File: src/rtl/mesi_bus_pkg.sv
// Shared definitions for the MESI snoop-bus arbiter: opcodes, FSM encoding and
// the per-listener snoop response as seen by the cache-line controllers.
package mesi_bus_pkg;

    localparam int unsigned OP_W  = 3;
    localparam int unsigned SRC_W = 3;

    localparam logic [OP_W-1:0] OP_RM  = 3'b001;
    localparam logic [OP_W-1:0] OP_WM  = 3'b010;
    localparam logic [OP_W-1:0] OP_WB  = 3'b011;
    localparam logic [OP_W-1:0] OP_INV = 3'b100;

    typedef enum logic [2:0] {
        ST_IDLE  = 3'd0,
        ST_BCAST = 3'd1,
        ST_SNOOP = 3'd2,
        ST_WB    = 3'd3,
        ST_FILL  = 3'd4,
        ST_DONE  = 3'd5
    } bus_state_e;

    // shared: listener holds the line in S or E; wb: listener holds it in M
    typedef struct packed {
        logic wb;
        logic shared;
    } snoop_rsp_t;

    typedef struct packed {
        logic [OP_W-1:0]  op;
        logic [SRC_W-1:0] src;
    } bus_hdr_t;

    // Read/write misses need the line from memory unless a modified copy supplies it
    function automatic logic op_needs_fill(input logic [OP_W-1:0] op);
        case (op)
            OP_RM, OP_WM:  return 1'b1;
            OP_WB, OP_INV: return 1'b0;
            default:       return 1'b0;
        endcase
    endfunction

endpackage

File: src/rtl/rr_arbiter.sv
// Combinational round-robin pick: first requester strictly after ptr, wrapping modulo N.
module rr_arbiter #(
    parameter int unsigned N  = 4,
    parameter int unsigned IW = 2
) (
    input  logic [N-1:0]  req,
    input  logic [IW-1:0] ptr,
    output logic [N-1:0]  win_c,
    output logic [IW-1:0] idx_c
);

    logic          found;
    logic [IW-1:0] cand;

    always_comb begin
        win_c = '0;
        idx_c = '0;
        found = 1'b0;
        cand  = '0;
        for (int unsigned off = 1; off <= N; off++) begin
            cand = IW'((32'(ptr) + off) % N);
            if (!found && req[cand]) begin
                found       = 1'b1;
                win_c[cand] = 1'b1;
                idx_c       = cand;
            end
        end
    end

endmodule

File: src/rtl/mesi_bus_arbiter.sv
// Snoop-bus owner for N MESI controllers: grants one requester at a time and walks
// it through broadcast, snoop collection, optional write-back or fill, and completion.
module mesi_bus_arbiter
    import mesi_bus_pkg::*;
#(
    parameter int unsigned N  = 4,
    parameter int unsigned AW = 8
) (
    input  logic                CLK,
    input  logic                CLR,
    input  logic [N-1:0]        req,
    input  logic [OP_W*N-1:0]   req_op,
    input  logic [AW*N-1:0]     req_addr,
    output logic [N-1:0]        gnt,
    output logic [N-1:0]        emitter,
    output logic                bus_valid,
    output logic [OP_W-1:0]     bus_op,
    output logic [AW-1:0]       bus_addr,
    output logic [SRC_W-1:0]    bus_src,
    input  logic [N-1:0]        snoop_shared,
    input  logic [N-1:0]        snoop_wb,
    output logic                mem_req,
    output logic                mem_we,
    input  logic                mem_ack,
    output logic [N-1:0]        done,
    output logic                shared_out
);

    localparam int unsigned IW = (N > 1) ? $clog2(N) : 1;

    bus_state_e     state_q, state_d;
    logic [IW-1:0]  rr_ptr_q, rr_ptr_d;
    logic           shared_flag_q, shared_flag_d;
    bus_hdr_t       hdr_q, hdr_d;
    logic [AW-1:0]  addr_q, addr_d;
    logic [N-1:0]   gnt_d, done_d;
    logic           bus_valid_d, mem_req_d, mem_we_d, shared_out_d;

    logic [N-1:0]     win_c;
    logic [IW-1:0]    win_idx_c;
    logic [OP_W-1:0]  win_op_c;
    logic [AW-1:0]    win_addr_c;
    snoop_rsp_t [N-1:0] snp_c;
    logic             any_wb_c, any_copy_c;

    rr_arbiter #(
        .N  (N),
        .IW (IW)
    ) u_rr (
        .req   (req),
        .ptr   (rr_ptr_q),
        .win_c (win_c),
        .idx_c (win_idx_c)
    );

    // Payload of the winning node
    always_comb begin
        win_op_c   = '0;
        win_addr_c = '0;
        for (int unsigned i = 0; i < N; i++) begin
            if (win_c[i]) begin
                win_op_c   = req_op[OP_W*i +: OP_W];
                win_addr_c = req_addr[AW*i +: AW];
            end
        end
    end

    // Listener responses; the emitter's own snoop bits never count
    always_comb begin
        snp_c      = '0;
        any_wb_c   = 1'b0;
        any_copy_c = 1'b0;
        for (int unsigned i = 0; i < N; i++) begin
            snp_c[i].shared = snoop_shared[i] & ~gnt[i];
            snp_c[i].wb     = snoop_wb[i] & ~gnt[i];
            any_wb_c        = any_wb_c | snp_c[i].wb;
            any_copy_c      = any_copy_c | snp_c[i].wb | snp_c[i].shared;
        end
    end

    always_comb begin
        state_d       = state_q;
        rr_ptr_d      = rr_ptr_q;
        shared_flag_d = shared_flag_q;
        hdr_d         = hdr_q;
        addr_d        = addr_q;
        gnt_d         = gnt;
        bus_valid_d   = 1'b0;
        mem_req_d     = mem_req;
        mem_we_d      = mem_we;
        done_d        = '0;
        shared_out_d  = 1'b0;

        case (state_q)
            ST_IDLE: begin
                if (|req) begin
                    state_d       = ST_BCAST;
                    gnt_d         = win_c;
                    bus_valid_d   = 1'b1;
                    hdr_d.op      = win_op_c;
                    hdr_d.src     = SRC_W'(win_idx_c);
                    addr_d        = win_addr_c;
                    rr_ptr_d      = win_idx_c;
                    shared_flag_d = 1'b0;
                end
            end
            ST_BCAST: begin
                state_d = ST_SNOOP;
            end
            ST_SNOOP: begin
                shared_flag_d = any_copy_c;
                if (any_wb_c) begin
                    state_d   = ST_WB;
                    mem_req_d = 1'b1;
                    mem_we_d  = 1'b1;
                end else if (op_needs_fill(hdr_q.op)) begin
                    state_d   = ST_FILL;
                    mem_req_d = 1'b1;
                    mem_we_d  = 1'b0;
                end else begin
                    state_d      = ST_DONE;
                    done_d       = gnt;
                    shared_out_d = any_copy_c;
                end
            end
            // A write-back delivers the line, so it replaces the fill entirely
            ST_WB, ST_FILL: begin
                if (mem_ack) begin
                    state_d      = ST_DONE;
                    mem_req_d    = 1'b0;
                    mem_we_d     = 1'b0;
                    done_d       = gnt;
                    shared_out_d = shared_flag_q;
                end
            end
            ST_DONE: begin
                state_d = ST_IDLE;
                gnt_d   = '0;
                hdr_d   = '0;
                addr_d  = '0;
            end
            default: begin
                state_d = ST_IDLE;
            end
        endcase
    end

    always_ff @(posedge CLK or posedge CLR) begin
        if (CLR) begin
            state_q       <= ST_IDLE;
            rr_ptr_q      <= IW'(N - 1);
            shared_flag_q <= 1'b0;
            hdr_q         <= '0;
            addr_q        <= '0;
            gnt           <= '0;
            emitter       <= '0;
            bus_valid     <= 1'b0;
            mem_req       <= 1'b0;
            mem_we        <= 1'b0;
            done          <= '0;
            shared_out    <= 1'b0;
        end else begin
            state_q       <= state_d;
            rr_ptr_q      <= rr_ptr_d;
            shared_flag_q <= shared_flag_d;
            hdr_q         <= hdr_d;
            addr_q        <= addr_d;
            gnt           <= gnt_d;
            emitter       <= gnt_d;
            bus_valid     <= bus_valid_d;
            mem_req       <= mem_req_d;
            mem_we        <= mem_we_d;
            done          <= done_d;
            shared_out    <= shared_out_d;
        end
    end

    assign bus_op   = hdr_q.op;
    assign bus_src  = hdr_q.src;
    assign bus_addr = addr_q;

endmodule
File: config.mk
export PLATFORM = ihp-sg13g2
export DESIGN_NAME = mesi_bus_arbiter
export DESIGN_NICKNAME = d
export VERILOG_FILES = /design/src/rtl/mesi_bus_pkg.sv /design/src/rtl/rr_arbiter.sv /design/src/rtl/mesi_bus_arbiter.sv
export SDC_FILE = /design/constraint.sdc
export NUM_CORES = 1
export LEC_CHECK = 0
export BUFFER_PORTS_ARGS = -buffer_cell sg13g2_buf_4
export CAP_MARGIN = 10
export CORE_UTILIZATION = 26
export CTS_CLUSTER_SIZE = 8
export DETAILED_ROUTE_END_ITERATION = 8
export GPL_TIMING_DRIVEN = 0
export SYNTH_ARGS = -nofsm -noshare
export SYNTH_HDL_FRONTEND = slang
export SYNTH_SLANG_ARGS = --single-unit
File: constraint.sdc
create_clock -name CLK -period 1.2 [get_ports CLK]
set_input_delay 0.12 -clock CLK [delete_from_list [all_inputs] [get_ports CLK]]
set_output_delay 0.12 -clock CLK [all_outputs]
set_load 0.02 [all_outputs]
File: ihp-sg13g2_excerpts/config.mk
# From ihp-sg13g2/config.mk (excerpt)
# The design's config.mk overrides what is set with ?=.
export DONT_USE_CELLS += \
sg13g2_lgcp_1 \
sg13g2_sighold \
sg13g2_slgcp_1 \
sg13g2_dfrbp_2
export MIN_ROUTING_LAYER    ?= Metal2
export MAX_ROUTING_LAYER    ?= Metal5
File: ihp-sg13g2_excerpts/tech.lef
# From ihp-sg13g2/lef/sg13g2_tech.lef (excerpt)
LAYER Metal2
  TYPE ROUTING ;
  DIRECTION VERTICAL ;
  PITCH 0.48 ;
  WIDTH 0.20 ;
END Metal2
LAYER Metal3
  TYPE ROUTING ;
  DIRECTION HORIZONTAL ;
  PITCH 0.42 ;
  WIDTH 0.20 ;
END Metal3
LAYER Metal4
  TYPE ROUTING ;
  DIRECTION VERTICAL ;
  PITCH 0.48 ;
  WIDTH 0.20 ;
END Metal4
LAYER Metal5
  TYPE ROUTING ;
  DIRECTION HORIZONTAL ;
  PITCH 0.42 ;
  WIDTH 0.20 ;
END Metal5
# From ihp-sg13g2/lef/sg13g2_stdcell.lef (excerpt)
SITE CoreSite
  CLASS CORE ;
  SIZE 0.48 BY 3.78 ;
END CoreSite
File: ihp-sg13g2_excerpts/setRC.tcl
# From ihp-sg13g2/setRC.tcl (excerpt)
# kohm/um and pF/um, for estimates until the routed wires are extracted.
set_layer_rc -layer Metal2 -resistance 2.53519E-03 -capacitance 1.69121E-04
set_layer_rc -layer Metal3 -resistance 1.54329E-03 -capacitance 1.82832E-04
set_layer_rc -layer Metal4 -resistance 6.31424E-04 -capacitance 1.66454E-04
set_layer_rc -layer Metal5 -resistance 6.84051E-04 -capacitance 8.57431E-05
set_wire_rc -signal -resistance 2.07259E-03 -capacitance 1.73072E-04
set_wire_rc -clock -resistance 2.48603E-03 -capacitance 1.44812E-04
File: ihp-sg13g2_excerpts/cells.lib
/* Parts of the Liberty data used for synthesis and timing (excerpt, values as in the source).
   Cells: for some kinds of gate, the type with the most total area after synthesis of run 1. It
   also covers part of the worst setup path after layout of run 1. Some of that path's arcs have
   their delay table, with only the index points near the path's slews and loads. Further tables are
   examples, with their first few index points only. Everything else is left out. */
/* ihp-sg13g2/lib/sg13g2_stdcell_typ_1p20V_25C.lib */
library (sg13g2_stdcell_typ_1p20V_25C) {
  delay_model : table_lookup;
  capacitive_load_unit (1,pf);
  leakage_power_unit : "1pW";
  time_unit : "1ns";
  voltage_unit : "1V";
  nom_temperature : 25;
  nom_voltage : 1.2;
  operating_conditions (sg13g2_stdcell_typ_1p20V_25C) {
    process : 1;
    temperature : 25;
    voltage : 1.2;
  }
  power_lut_template (POWER_7x7ds1) {
    variable_1 : input_transition_time;
    variable_2 : total_output_net_capacitance;
  }
  lu_table_template (TIMING_DELAY_7x7ds1) {
    variable_1 : input_net_transition;
    variable_2 : total_output_net_capacitance;
  }
  power_lut_template (passive_POWER_7x1ds1) {
    variable_1 : input_transition_time;
  }
  cell (sg13g2_a22oi_1) {
    area : 10.8486;
    cell_leakage_power : 138.865;
    pin (Y) {
      direction : "output";
      function : "!((A1*A2)+(B1*B2))";
      internal_power () {
        related_pin : "B2";
        rise_power (POWER_7x7ds1) {
          index_1 ("0.0186, 0.0966");
          index_2 ("0.001, 0.0234, 0.039");
          values ( \
            "0.00281697, 0.00308297, 0.00307013", \
            "0.0025287, 0.00283682, 0.00290259" \
          );
        }
      }
    }
    pin (A1) {
      direction : "input";
      capacitance : 0.00310361;
    }
    pin (A2) {
      direction : "input";
      capacitance : 0.00309569;
    }
    pin (B1) {
      direction : "input";
      capacitance : 0.00303787;
    }
    pin (B2) {
      direction : "input";
      capacitance : 0.00301539;
    }
  }
  cell (sg13g2_buf_8) {
    area : 23.5872;
    cell_leakage_power : 692.69;
    pin (X) {
      direction : "output";
      function : "A";
      timing () {
        related_pin : "A";
        timing_sense : positive_unate;
        timing_type : combinational;
        cell_rise (TIMING_DELAY_7x7ds1) {
          index_1 ("0.0966, 0.174");
          index_2 ("0.001, 0.1872");
          values ( \
            "0.0936785, 0.167695", \
            "0.118276, 0.194256" \
          );
        }
      }
    }
    pin (A) {
      direction : "input";
      capacitance : 0.00856578;
    }
  }
  cell (sg13g2_dfrbpq_1) {
    area : 48.9888;
    cell_leakage_power : 510.516;
    pin (Q) {
      direction : "output";
      function : "IQ";
    }
    pin (CLK) {
      direction : "input";
      capacitance : 0.00276968;
      internal_power () {
        rise_power (passive_POWER_7x1ds1) {
          index_1 ("0.0186, 0.0966");
          values ( \
            "0.0110468, 0.0106605" \
          );
        }
      }
    }
    pin (D) {
      direction : "input";
      capacitance : 0.00141962;
    }
    pin (RESET_B) {
      direction : "input";
      capacitance : 0.00508666;
    }
    ff (IQ,IQN) {
      clear : "RESET_B'";
      clocked_on : "CLK";
      next_state : "D";
    }
  }
  cell (sg13g2_dfrbpq_2) {
    area : 50.8032;
    pin (Q) {
      direction : "output";
      function : "IQ";
      timing () {
        related_pin : "CLK";
        timing_sense : non_unate;
        timing_type : rising_edge;
        cell_fall (TIMING_DELAY_7x7ds1) {
          index_1 ("0.0186, 0.0966, 0.174");
          index_2 ("0.001, 0.0468");
          values ( \
            "0.166796, 0.229169", \
            "0.204373, 0.266674", \
            "0.229688, 0.291984" \
          );
        }
      }
    }
    pin (CLK) {
      direction : "input";
      capacitance : 0.00277906;
    }
    pin (D) {
      direction : "input";
      capacitance : 0.00142328;
    }
    pin (RESET_B) {
      direction : "input";
      capacitance : 0.00513072;
    }
    ff (IQ,IQN) {
      clear : "RESET_B'";
      clocked_on : "CLK";
      next_state : "D";
    }
  }
  cell (sg13g2_nand2_2) {
    area : 10.8864;
    pin (Y) {
      direction : "output";
      function : "!(A*B)";
      timing () {
        related_pin : "A";
        timing_sense : negative_unate;
        timing_type : combinational;
        cell_fall (TIMING_DELAY_7x7ds1) {
          index_1 ("0.0966, 0.174, 0.3294, 0.6408");
          index_2 ("0.001, 0.0468, 0.078");
          values ( \
            "0.0486642, 0.169885, 0.237191", \
            "0.0604594, 0.205843, 0.277278", \
            "0.0763355, 0.262417, 0.345925", \
            "0.099341, 0.346731, 0.452737" \
          );
        }
      }
    }
    pin (A) {
      direction : "input";
      capacitance : 0.00559162;
    }
    pin (B) {
      direction : "input";
      capacitance : 0.00571313;
    }
  }
  cell (sg13g2_nand3_1) {
    area : 9.072;
    cell_leakage_power : 87.1848;
    pin (Y) {
      direction : "output";
      function : "!(A*B*C)";
    }
    pin (A) {
      direction : "input";
      capacitance : 0.00287977;
    }
    pin (B) {
      direction : "input";
      capacitance : 0.00300949;
    }
    pin (C) {
      direction : "input";
      capacitance : 0.00297917;
    }
  }
  cell (sg13g2_nor3_2) {
    area : 16.3296;
    pin (Y) {
      direction : "output";
      function : "!(A+B+C)";
      timing () {
        related_pin : "B";
        timing_sense : negative_unate;
        timing_type : combinational;
        cell_rise (TIMING_DELAY_7x7ds1) {
          index_1 ("0.0186, 0.0966");
          index_2 ("0.001, 0.0468");
          values ( \
            "0.0646975, 0.269395", \
            "0.0892436, 0.298488" \
          );
        }
      }
    }
    pin (A) {
      direction : "input";
      capacitance : 0.00575969;
    }
    pin (B) {
      direction : "input";
      capacitance : 0.0057518;
    }
    pin (C) {
      direction : "input";
      capacitance : 0.00557185;
    }
  }
  cell (sg13g2_o21ai_1) {
    area : 9.072;
    cell_leakage_power : 126.64;
    pin (Y) {
      direction : "output";
      function : "!((A1+A2)*B1)";
    }
    pin (A1) {
      direction : "input";
      capacitance : 0.00337155;
    }
    pin (A2) {
      direction : "input";
      capacitance : 0.0033406;
    }
    pin (B1) {
      direction : "input";
      capacitance : 0.00320963;
    }
  }
}
== After elaboration in Yosys (flattened, before gate mapping) ==
Index checks and enable logic that the tools add are counted.
Widths: inputs -> output; s select.

* Register bits after elaboration: 32
* Input port bits: 59
* Output and inout port bits: 30
* Word-level logic and storage cells: 149

* Add/sub/neg operators: 4
* Magnitude comparators: 8
* Eq/ne operators: 10
* Mux-type cells: 68
* Bitwise operators: 25
* Reduce and logical (&&, ||, !) cells: 22

{| class="wikitable"
|+ Operators by type and width
! kind !! number
|-
| $mux 8 || 5
|-
| $mux 4 || 8
|-
| $mux 1 || 26
|-
| $mux 3 || 7
|-
| $pmux 4 s2 || 2
|-
| $pmux 8 s2 || 1
|-
| $lt 2x3->1 const B || 4
|-
| $or 4x4->4 || 3
|-
| $pmux 3 s4 || 1
|-
| $pmux 6 s2 || 1
|-
| $or 1x1->1 || 10
|-
| $eq 3x2->1 const B || 3
|-
| $and 1x1->1 || 8
|-
| $bmux 1 s2 || 4
|-
| $demux 1 s2 || 4
|-
| $ge 2x1->1 const B || 4
|-
| $mux 2 || 4
|-
| $pmux 1 s2 || 4
|-
| $reduce_and 2->1 || 4
|-
| $logic_and 1x1->1 || 7
|-
| $eq 3x1->1 const B || 2
|-
| $eq 3x3->1 const B || 2
|-
| $mux 6 || 1
|-
| $reduce_bool 2->1 || 3
|-
| 10 further kinds || 19
|}

== Logic depth before layout (Yosys ltp) ==
Gate-level depths: netlist of run 1.

* Word-level depth: 19
* Mapped depth: 8
* Mapped depth without buffers: 5

== By module ==
Synthesis of run 1 repeated with hierarchy kept, for this count alone.

* Cells, all modules: 248
* Area total of the unflattened synthesis: 3559.7 µm²

{| class="wikitable"
|+ Modules (own cells, without submodules)
! module !! instances !! cells each !! area each (µm²) !! seq. area each (µm²)
|-
| mesi_bus_arbiter || 1 || 211 || 3229.6 || 1518.7
|-
| rr_arbiter || 1 || 37 || 330.2 || 0.0
|}

== Worst setup path before layout of run 1 ==
OpenSTA, ideal clock, no wires.

* Path type: reg-to-reg
* From: register emitter[0] (netlist name)
* To: register done[0]
* Library setup time: 0.117 ns
* Arrival: 0.901 ns
* Data required time: 1.083 ns
* Slack: 0.182 ns
* Stages on the path, launching flop included: 6
* Clock period less this slack: 1.018 ns
* Path through: dfrbpq_1 > nor2b_1 > nor4_1 > and3_2 > nand2b_1 > and2_1

{| class="wikitable"
|+ RTL lines
! what !! RTL line !! source
|-
| to (signal assigned) || mesi_bus_arbiter.sv:173 || <nowiki>done <= done_d;</nowiki>
|-
| to (decl) || mesi_bus_arbiter.sv:25 || <nowiki>output logic [N-1:0] done,</nowiki>
|}

== Worst setup path in the final report of run 1 ==
* From: register state_q[0]
* To: register hdr_q, in the netlist bus_op[0]

* Word-level cells in the longest chain between the ends: 3
* Elaborated cells between the ends (all ways): 6

{| class="wikitable"
|+ Ends and longest elaborated chain
! what !! RTL line !! source
|-
| from (decl) || mesi_bus_arbiter.sv:31 || <nowiki>bus_state_e state_q, state_d;</nowiki>
|-
| from (signal assigned) || mesi_bus_arbiter.sv:163 || <nowiki>state_q <= state_d;</nowiki>
|-
| $eq 3x3->1 / $logic_not 3->1 (equally long branches) || mesi_bus_arbiter.sv:94 || <nowiki>case (state_q)</nowiki>
|-
| $reduce_bool 2->1 (no source line) / $ne 2x2->1 (equally long branches) || - ||
|-
| $reduce_and 2->1 (no source line) || - ||
|-
| to (signal assigned) || mesi_bus_arbiter.sv:166 || <nowiki>hdr_q <= hdr_d;</nowiki>
|-
| to (decl) || mesi_bus_arbiter.sv:34 || <nowiki>bus_hdr_t hdr_q, hdr_d;</nowiki>
|}

Parallel ways exist; a longest one is shown, timed or not.
A chain may end at the register's enable or synchronous reset.

== Cells and area after synthesis of run 1, for the excerpt's cell types ==
{| class="wikitable"
|+ Cells by type
! cell type !! number !! area (µm²)
|-
| dfrbpq_1 || 31 || 1518.7
|-
| a22oi_1 || 25 || 271.2
|-
| nand3_1 || 25 || 226.8
|-
| buf_8 || 6 || 141.5
|-
| o21ai_1 || 15 || 136.1
|-
| nor3_2 || 2 || 32.7
|-
| nand2_2 || 1 || 10.9
|-
| types not in the excerpt (26) || 101 || 958.0
|-
| all cells || 206 || 3295.8
|}

== Worst setup path after layout of run 1, arc by arc ==
Loads are pin plus wire capacitance. Wire resistance can move a delay away from a plain table lookup.

* Path type: reg-to-reg
* Launch clock arrival: 0.2254 ns

{| class="wikitable"
|+ Arcs
! cell type !! pins !! edge in and out !! wire delay to the input (ns) !! input slew (ns) !! fanout !! load capacitance (pF) !! cell delay (ns)
|-
| dfrbpq_2 || CLK to Q || rise to fall || 0.0000 || 0.0419 || 2 || 0.0238 || 0.2089
|-
| buf_16 || A to X || fall to fall || 0.0002 || 0.0489 || 7 || 0.0364 || 0.0838
|-
| nor3_2 || B to Y || fall to rise || 0.0006 || 0.0235 || 4 || 0.0250 || 0.1734
|-
| nand2_2 || A to Y || rise to fall || 0.0007 || 0.1856 || 2 || 0.0166 || 0.1122
|-
| nor3_2 || B to Y || fall to rise || 0.0001 || 0.0851 || 2 || 0.0150 || 0.1491
|-
| buf_8 || A to X || rise to rise || 0.0002 || 0.1293 || 2 || 0.0295 || 0.1155
|-
| buf_16 || A to X || rise to rise || 0.0003 || 0.0324 || 8 || 0.0511 || 0.0724
|-
| a22oi_1 || B1 to Y || rise to fall || 0.0006 || 0.0265 || 1 || 0.0084 || 0.0729
|-
| nand3_1 || B to Y || fall to rise || 0.0001 || 0.0742 || 1 || 0.0017 || 0.0515
|}

* Arrival: 1.2679 ns
* Data required time: 1.3091 ns
* Slack: 0.0412 ns

==> results of run 1 <==
-- stage by stage --
stage          TNS [ps]  utilization
2_1_floorplan         0            -
3_3_place_gp          0       0.3691
3_5_place_dp      -5579       0.3792
4_1_cts          -1.304       0.4060
5_1_grt          -87.05       0.4162
6_report              0       0.4162
-- area by class of cell --
cell class	instances	area, um2	area share
buffer	16	214.1	0.04178
sequential	31	1528	0.2982
timing repair buffer	120	1691	0.3300
clock buffer	9	130.6	0.02550
multi-input combinational	147	1493	0.2914
tie	1	7.258	0.001416
clock inverter	1	5.443	0.001062
inverter	9	54.43	0.01062
-- registers in the layout, summed over array words and instances, names as in the netlist --
register / flops
bus_addr: 8
done: 4
emitter: 4
bus_op: 3
state_q: 3
bus_src: 2
rr_ptr_q: 2
bus_valid: 1
mem_req: 1
mem_we: 1
shared_flag_q: 1
shared_out: 1
-- cells in the final DEF (no fill, tap or decap), drive strengths merged, types with 2 or more instances in the layout --
master | netlist | routed
a221oi | 2 | 2
a21oi | 8 | 8
nor2 | 8 | 8
nand3b | 2 | 2
nand2b | 11 | 11
nor2b | 11 | 11
mux2 | 3 | 3
nor4 | 2 | 2
a21o | 8 | 8
and2 | 5 | 5
and3 | 2 | 2
dfrbpq | 31 | 31
buf | 18 | 145
inv | 9 | 10
a22oi | 25 | 25
o21ai | 15 | 15
nand3 | 25 | 25
nand2 | 12 | 12
nor3 | 3 | 3
or2 | 2 | 2
-- report_power, final --
part | total, uW | internal [uW] | switching (uW)
Sequential | 2250 | 2030 | 222
Clock | 544 | 277 | 267
Combinational | 2610 | 1430 | 1180
-- metal layers --
| metal | vias up | wire (um) | global-route usage |
|---|---|---|---|
| Metal5 | - | 0 | 0 |
| Metal2 | 911 | 5055 | 0.1440 |
| Metal4 | 0 | 101 | 0 |
| Metal1 | 1017 | - | - |
| Metal3 | 26 | 4488 | 0.1019 |
-- cells by family (layout without fill, tap and decap cells) --
kind of cell | count (synthesis) | count (layout) | share of synthesized area
flops | 31 | 31 | 0.4608
xor+xnor | 1 | 1 | 0.004404
compound gates | 58 | 58 | 0.1858
other cells | 1 | 1 | 0.002202
simple gates | 85 | 85 | 0.2384
buf+inv | 27 | 155 | 0.09194
mux | 3 | 3 | 0.01652
-- worst max-delay path: stages, from the launching register on --
cell and delay [ps]:
dfrbpq_2 210, buf_16 80, nor3_2 170, nand2_2 110
nor3_2 150, buf_8 120, buf_16 70, a22oi_1 70
nand3_1 50
-- what timing repair did --
item / in CTS / in global routing
hold buffers: 0 / 0
gates resized for setup: 28 / 14
setup buffers: 10 / 8
pin swaps: 10 / 17
endpoints found under the setup margin: 27 / 21
-- worst max-delay path by stage --
stage | startpoint | endpoint | slack, ps | cells past startpoint
after floorplan | emitter[0]$_DFFE_PP0P_ | done[0]$_DFF_PP0_ | 180 | 5
after global placement | emitter[0]$_DFFE_PP0P_ | done[2]$_DFF_PP0_ | 30 | 5
after detailed placement | state_q[0]$_DFFE_PP0P_ | bus_op[1]$_DFFE_PP0P_ | -380 | 9
after CTS | state_q[0]$_DFFE_PP0P_ | bus_op[1]$_DFFE_PP0P_ | -1 | 9
after global routing | state_q[0]$_DFFE_PP0P_ | bus_op[0]$_DFFE_PP0P_ | -20 | 8
final | state_q[0]$_DFFE_PP0P_ | bus_op[0]$_DFFE_PP0P_ | 40 | 8
==> out/metrics.csv, run 1 <==
metric,value,unit
hold_end,state_q[2]$_DFFE_PP0P_,
cts_buffer_depth,2,
fp.dieArea,21790,um2
fin_area,5124,um2
critical_path_class,reg -> reg,
port_buffers,86,
hold_viol_final,0,
rows,29,
numCtsBuffers,9,
max_freq,0.8629,GHz
rsz0062_at_grt,yes,
status,finished clean,
h-tree-depth,3,
post-route-drc-count,0,
drtPass1Iterations,4,
fp.dieW,147.6,um
gp_congestion,0.5400,
hp-class,in -> reg,
crit_fanout,8,
netlist_top_cells_area,"dfrbpq_1 46%, a22oi_1 8.2%, nand3_1 6.9%, buf_8 4.3%, o21ai_1 4.1%",
fill_cells,766,
clk_pin_slew,40,ps
cap_violations,0,
power,5402,uW
antenna_found_initial,0,
r2r-start,state_q[0]$_DFFE_PP0P_,
synth_ff_type,dfrbpq_1,
first_global_vias,2030,
clock_skew,6.955,ps
numClockSinks,31,
root_buffer,buf_4,
slew_headroom,0.8982,
avgRoutedWirePerCell,28.88,um
synth_most_common_cell,dfrbpq_1,
synth.distinct_cells,33,
worstSetupStartpointType,flop,
vias_per_cell,5.850,
period_share,0.9657,
grt_pass1_wl,14440,um
nets,394,
vias,1954,
drtIter0Drc,84,
ys_warn_count,1,
holdWs,78.83,ps
initial_utilization,0.2678,
synth_nets,265,
regToRegEndpoint,bus_op[0]$_DFFE_PP0P_,
setup_viol_count_final,0,
worst_slack,41.18,ps
place_area,4668,um2
end_kind,flop,
leakagePower,0.4920,uW
tap_cells,0,
tightest_slew,255.2,ps
vdd_drop_max,39.69,mV
yosysTopAreaCell,dfrbpq_1,
crit_arrival,1270,ps
dpl.hpwl,7741,um
slew_viol_final,0,
synthCells,206,
ys_seq_area_frac,0.4608,
syn_area_per_cell,16.00,um2
synth_seq_cells,31,
netlist.area_leader.share,0.4608,
core,12310,um2
period_needed,1159,ps
ioPinCount,89,
rr_worst_depth,8,
preCtsSetupSlack,-375.1,ps
drv_fanout,0,
syn_area,3297,um2
grtUsageTotal,0.06034,
power_density,1054,nW/um2
hold_start,mem_ack,
hold_depth,3,
drive_gt1_frac,0.4072,
grt_max_degree,9,
wirelength,9645,um
overflow,0,
regToRegSetupSlack,40,ps
synthTopCellsByCount,"31 x dfrbpq_1, 25 x a22oi_1, 25 x nand3_1",
n_antenna_cell,0,
clock_latency,230,ps
area_growth,55.42,%
dp_cells,309,
critPathRequiredTime,1310,ps
cts_tree,built,
die_h,147.6,um
antenna_left,0,
instances_no_fill,334,
(Power assumes the default switching activity.)
==> run 2, diff against run 1 <==
- CORE_UTILIZATION: 26 -> 49
- PLACE_DENSITY: not set -> 0.82
==> run 2 against run 1 <==
Sequential power barely moved; sequential share of layout area shrank 0.30 points; cell area grew 0.89%; worst hold slack improved by 5.5 ps; combinational power increased by 2%; total power rose by 0.49%; critical path depth rose by 1; largest cell class unchanged; largest power group unchanged.
==> out/metrics.csv, run 2 (same netlist as run 1, synthesis figures left out) <==
metric,value,unit
avgRoutedWirePerCell,25.67,um
antenna_found_initial,0,
grt_max_degree,9,
port_buffers,86,
root_buffer,buf_4,
worstSetupStartpointType,flop,
setup_viol_count_final,0,
final_cell_mix,"100 x buf_4, 35 x buf_1, 27 x dfrbpq_1, 25 x a22oi_1, 25 x nand3_1",
hold_viol_final,0,
n_antenna_cell,0,
switching_power,1668,uW
switching_share,0.3073,
fp.dieArea,13690,um2
tap_cells,0,
cts_tree,built,
ioPinCount,89,
rows,21,
clock_latency,220,ps
grt_pass1_wl,13590,um
crit_arrival,1230,ps
wirelength,8755,um
hold_buffers,0,
numCtsBuffers,9,
period_share,0.9604,
die_h,117.0,um
critical_path_class,reg -> reg,
gp_congestion,0.5453,
period_needed,1152,ps
rsz0062_at_grt,yes,
largest_reg_flops,8,
p_comb_frac,0.492,
end_kind,flop,
drtIter0Drc,104,
tightest_slew,237.5,ps
dpl.hpwl,7051,um
max_freq,0.8677,GHz
clk_pin_slew,40,ps
post-route-drc-count,0,
area_growth,56.80,%
power_density,1050,nW/um2
fp.dieW,117.0,um
drtPass1Iterations,4,
nets,401,
critPathRequiredTime,1280,ps
cap_violations,0,
cts_buffer_depth,2,
vdd_drop_max,6.767,mV
holdWs,84.33,ps
vias,1956,
drive_gt1_frac,0.3988,
core,6477,um2
first_global_vias,1994,
hp-class,in -> reg,
layout_commonest_cell,buf_4,
power_frac_clock,0.093,
slew_headroom,0.9053,
initial_utilization,0.5090,
crit_fanout,8,
numClockSinks,31,
leakagePower,0.1328,uW
fin_setup_tns,0,ps
p_int,3760,uW
h-tree-depth,3,
place_area,4668,um2
overflow,0,
drv_fanout,0,
pwr-share-seq,0.415,
status,finished clean,
clock_skew,8.454,ps
vias_per_cell,5.736,
slew_viol_final,0,
antenna_left,0,
grtUsageTotal,0.08974,
fin_area,5169,um2
run 2: worst paths after layout:
kind / endpoint / from / slack (ps) / cells past startpoint
min in group asynchronous: emitter[3]$_DFFE_PP0P_ / CLR / 230 / 3
min: state_q[2]$_DFFE_PP0P_ / mem_ack / 80 / 3
max in group asynchronous: bus_valid$_DFF_PP0_ / CLR / 420 / 5
max: bus_op[2]$_DFFE_PP0P_ / rr_ptr_q[0]$_DFFE_PP1P_ / 50 / 9
min reg2reg: mem_req$_DFFE_PP0P_ / mem_req$_DFFE_PP0P_ / 290 / 2
max reg2reg: bus_op[2]$_DFFE_PP0P_ / rr_ptr_q[0]$_DFFE_PP1P_ / 50 / 9
run 2: timing repair:
action | 4_1_cts | 5_1_grt
setup endpoints to repair | 24 | 25
setup buffers | 16 | 11
gates resized for setup | 23 | 22
pin swaps | 10 | 19
run 2: metrics by stage:
stage	util	total power [uW]	worst slack, ps	instances
5_1_grt	0.7980	5717	-46.03	341
6_report	0.7980	5428	47.50	341
3_3_place_gp	0.7017	4365	31.49	292
2_1_floorplan	-	3575	182.1	206
3_5_place_dp	0.7207	4505	-305.3	309
4_1_cts	0.7728	5225	-10.02	335
run 2: power groups by stage:
stage | Sequential (uW) | Clock (uW) | Combinational (uW)
floorplan | 2350 | 0 | 1220
global placement | 2220 | 0 | 2140
detailed placement | 2230 | 0 | 2270
CTS | 2220 | 512 | 2490
global route | 2290 | 550 | 2870
finish | 2250 | 505 | 2670
run 2: worst max-delay path, stage by stage (launching register included):
cell and delay (ps):
dfrbpq_1 190, buf_2 100, buf_8 90, nor2b_1 30, o21ai_1 120, a21oi_2 90, buf_2 100, buf_4 100
a22oi_1 100, nand3_1 100
run 2: layout make-up:
cell class / instances / area, um2
tie: 1 / 7.258
timing repair buffer: 129 / 1767
fill: 271 / 1308
clock buffer: 9 / 130.6
multi-input combinational: 147 / 1506
buffer: 14 / 172.4
sequential: 31 / 1526
inverter: 9 / 54.43
clock inverter: 1 / 5.443
run 2: layer usage:
layer   GRT usage  vias to the layer above  wire [um]
Metal5          0                        -          0
Metal2     0.2346                      872       4778
Metal4          0                        0        200
Metal3     0.1370                       51       3776
Metal1          -                     1033          -
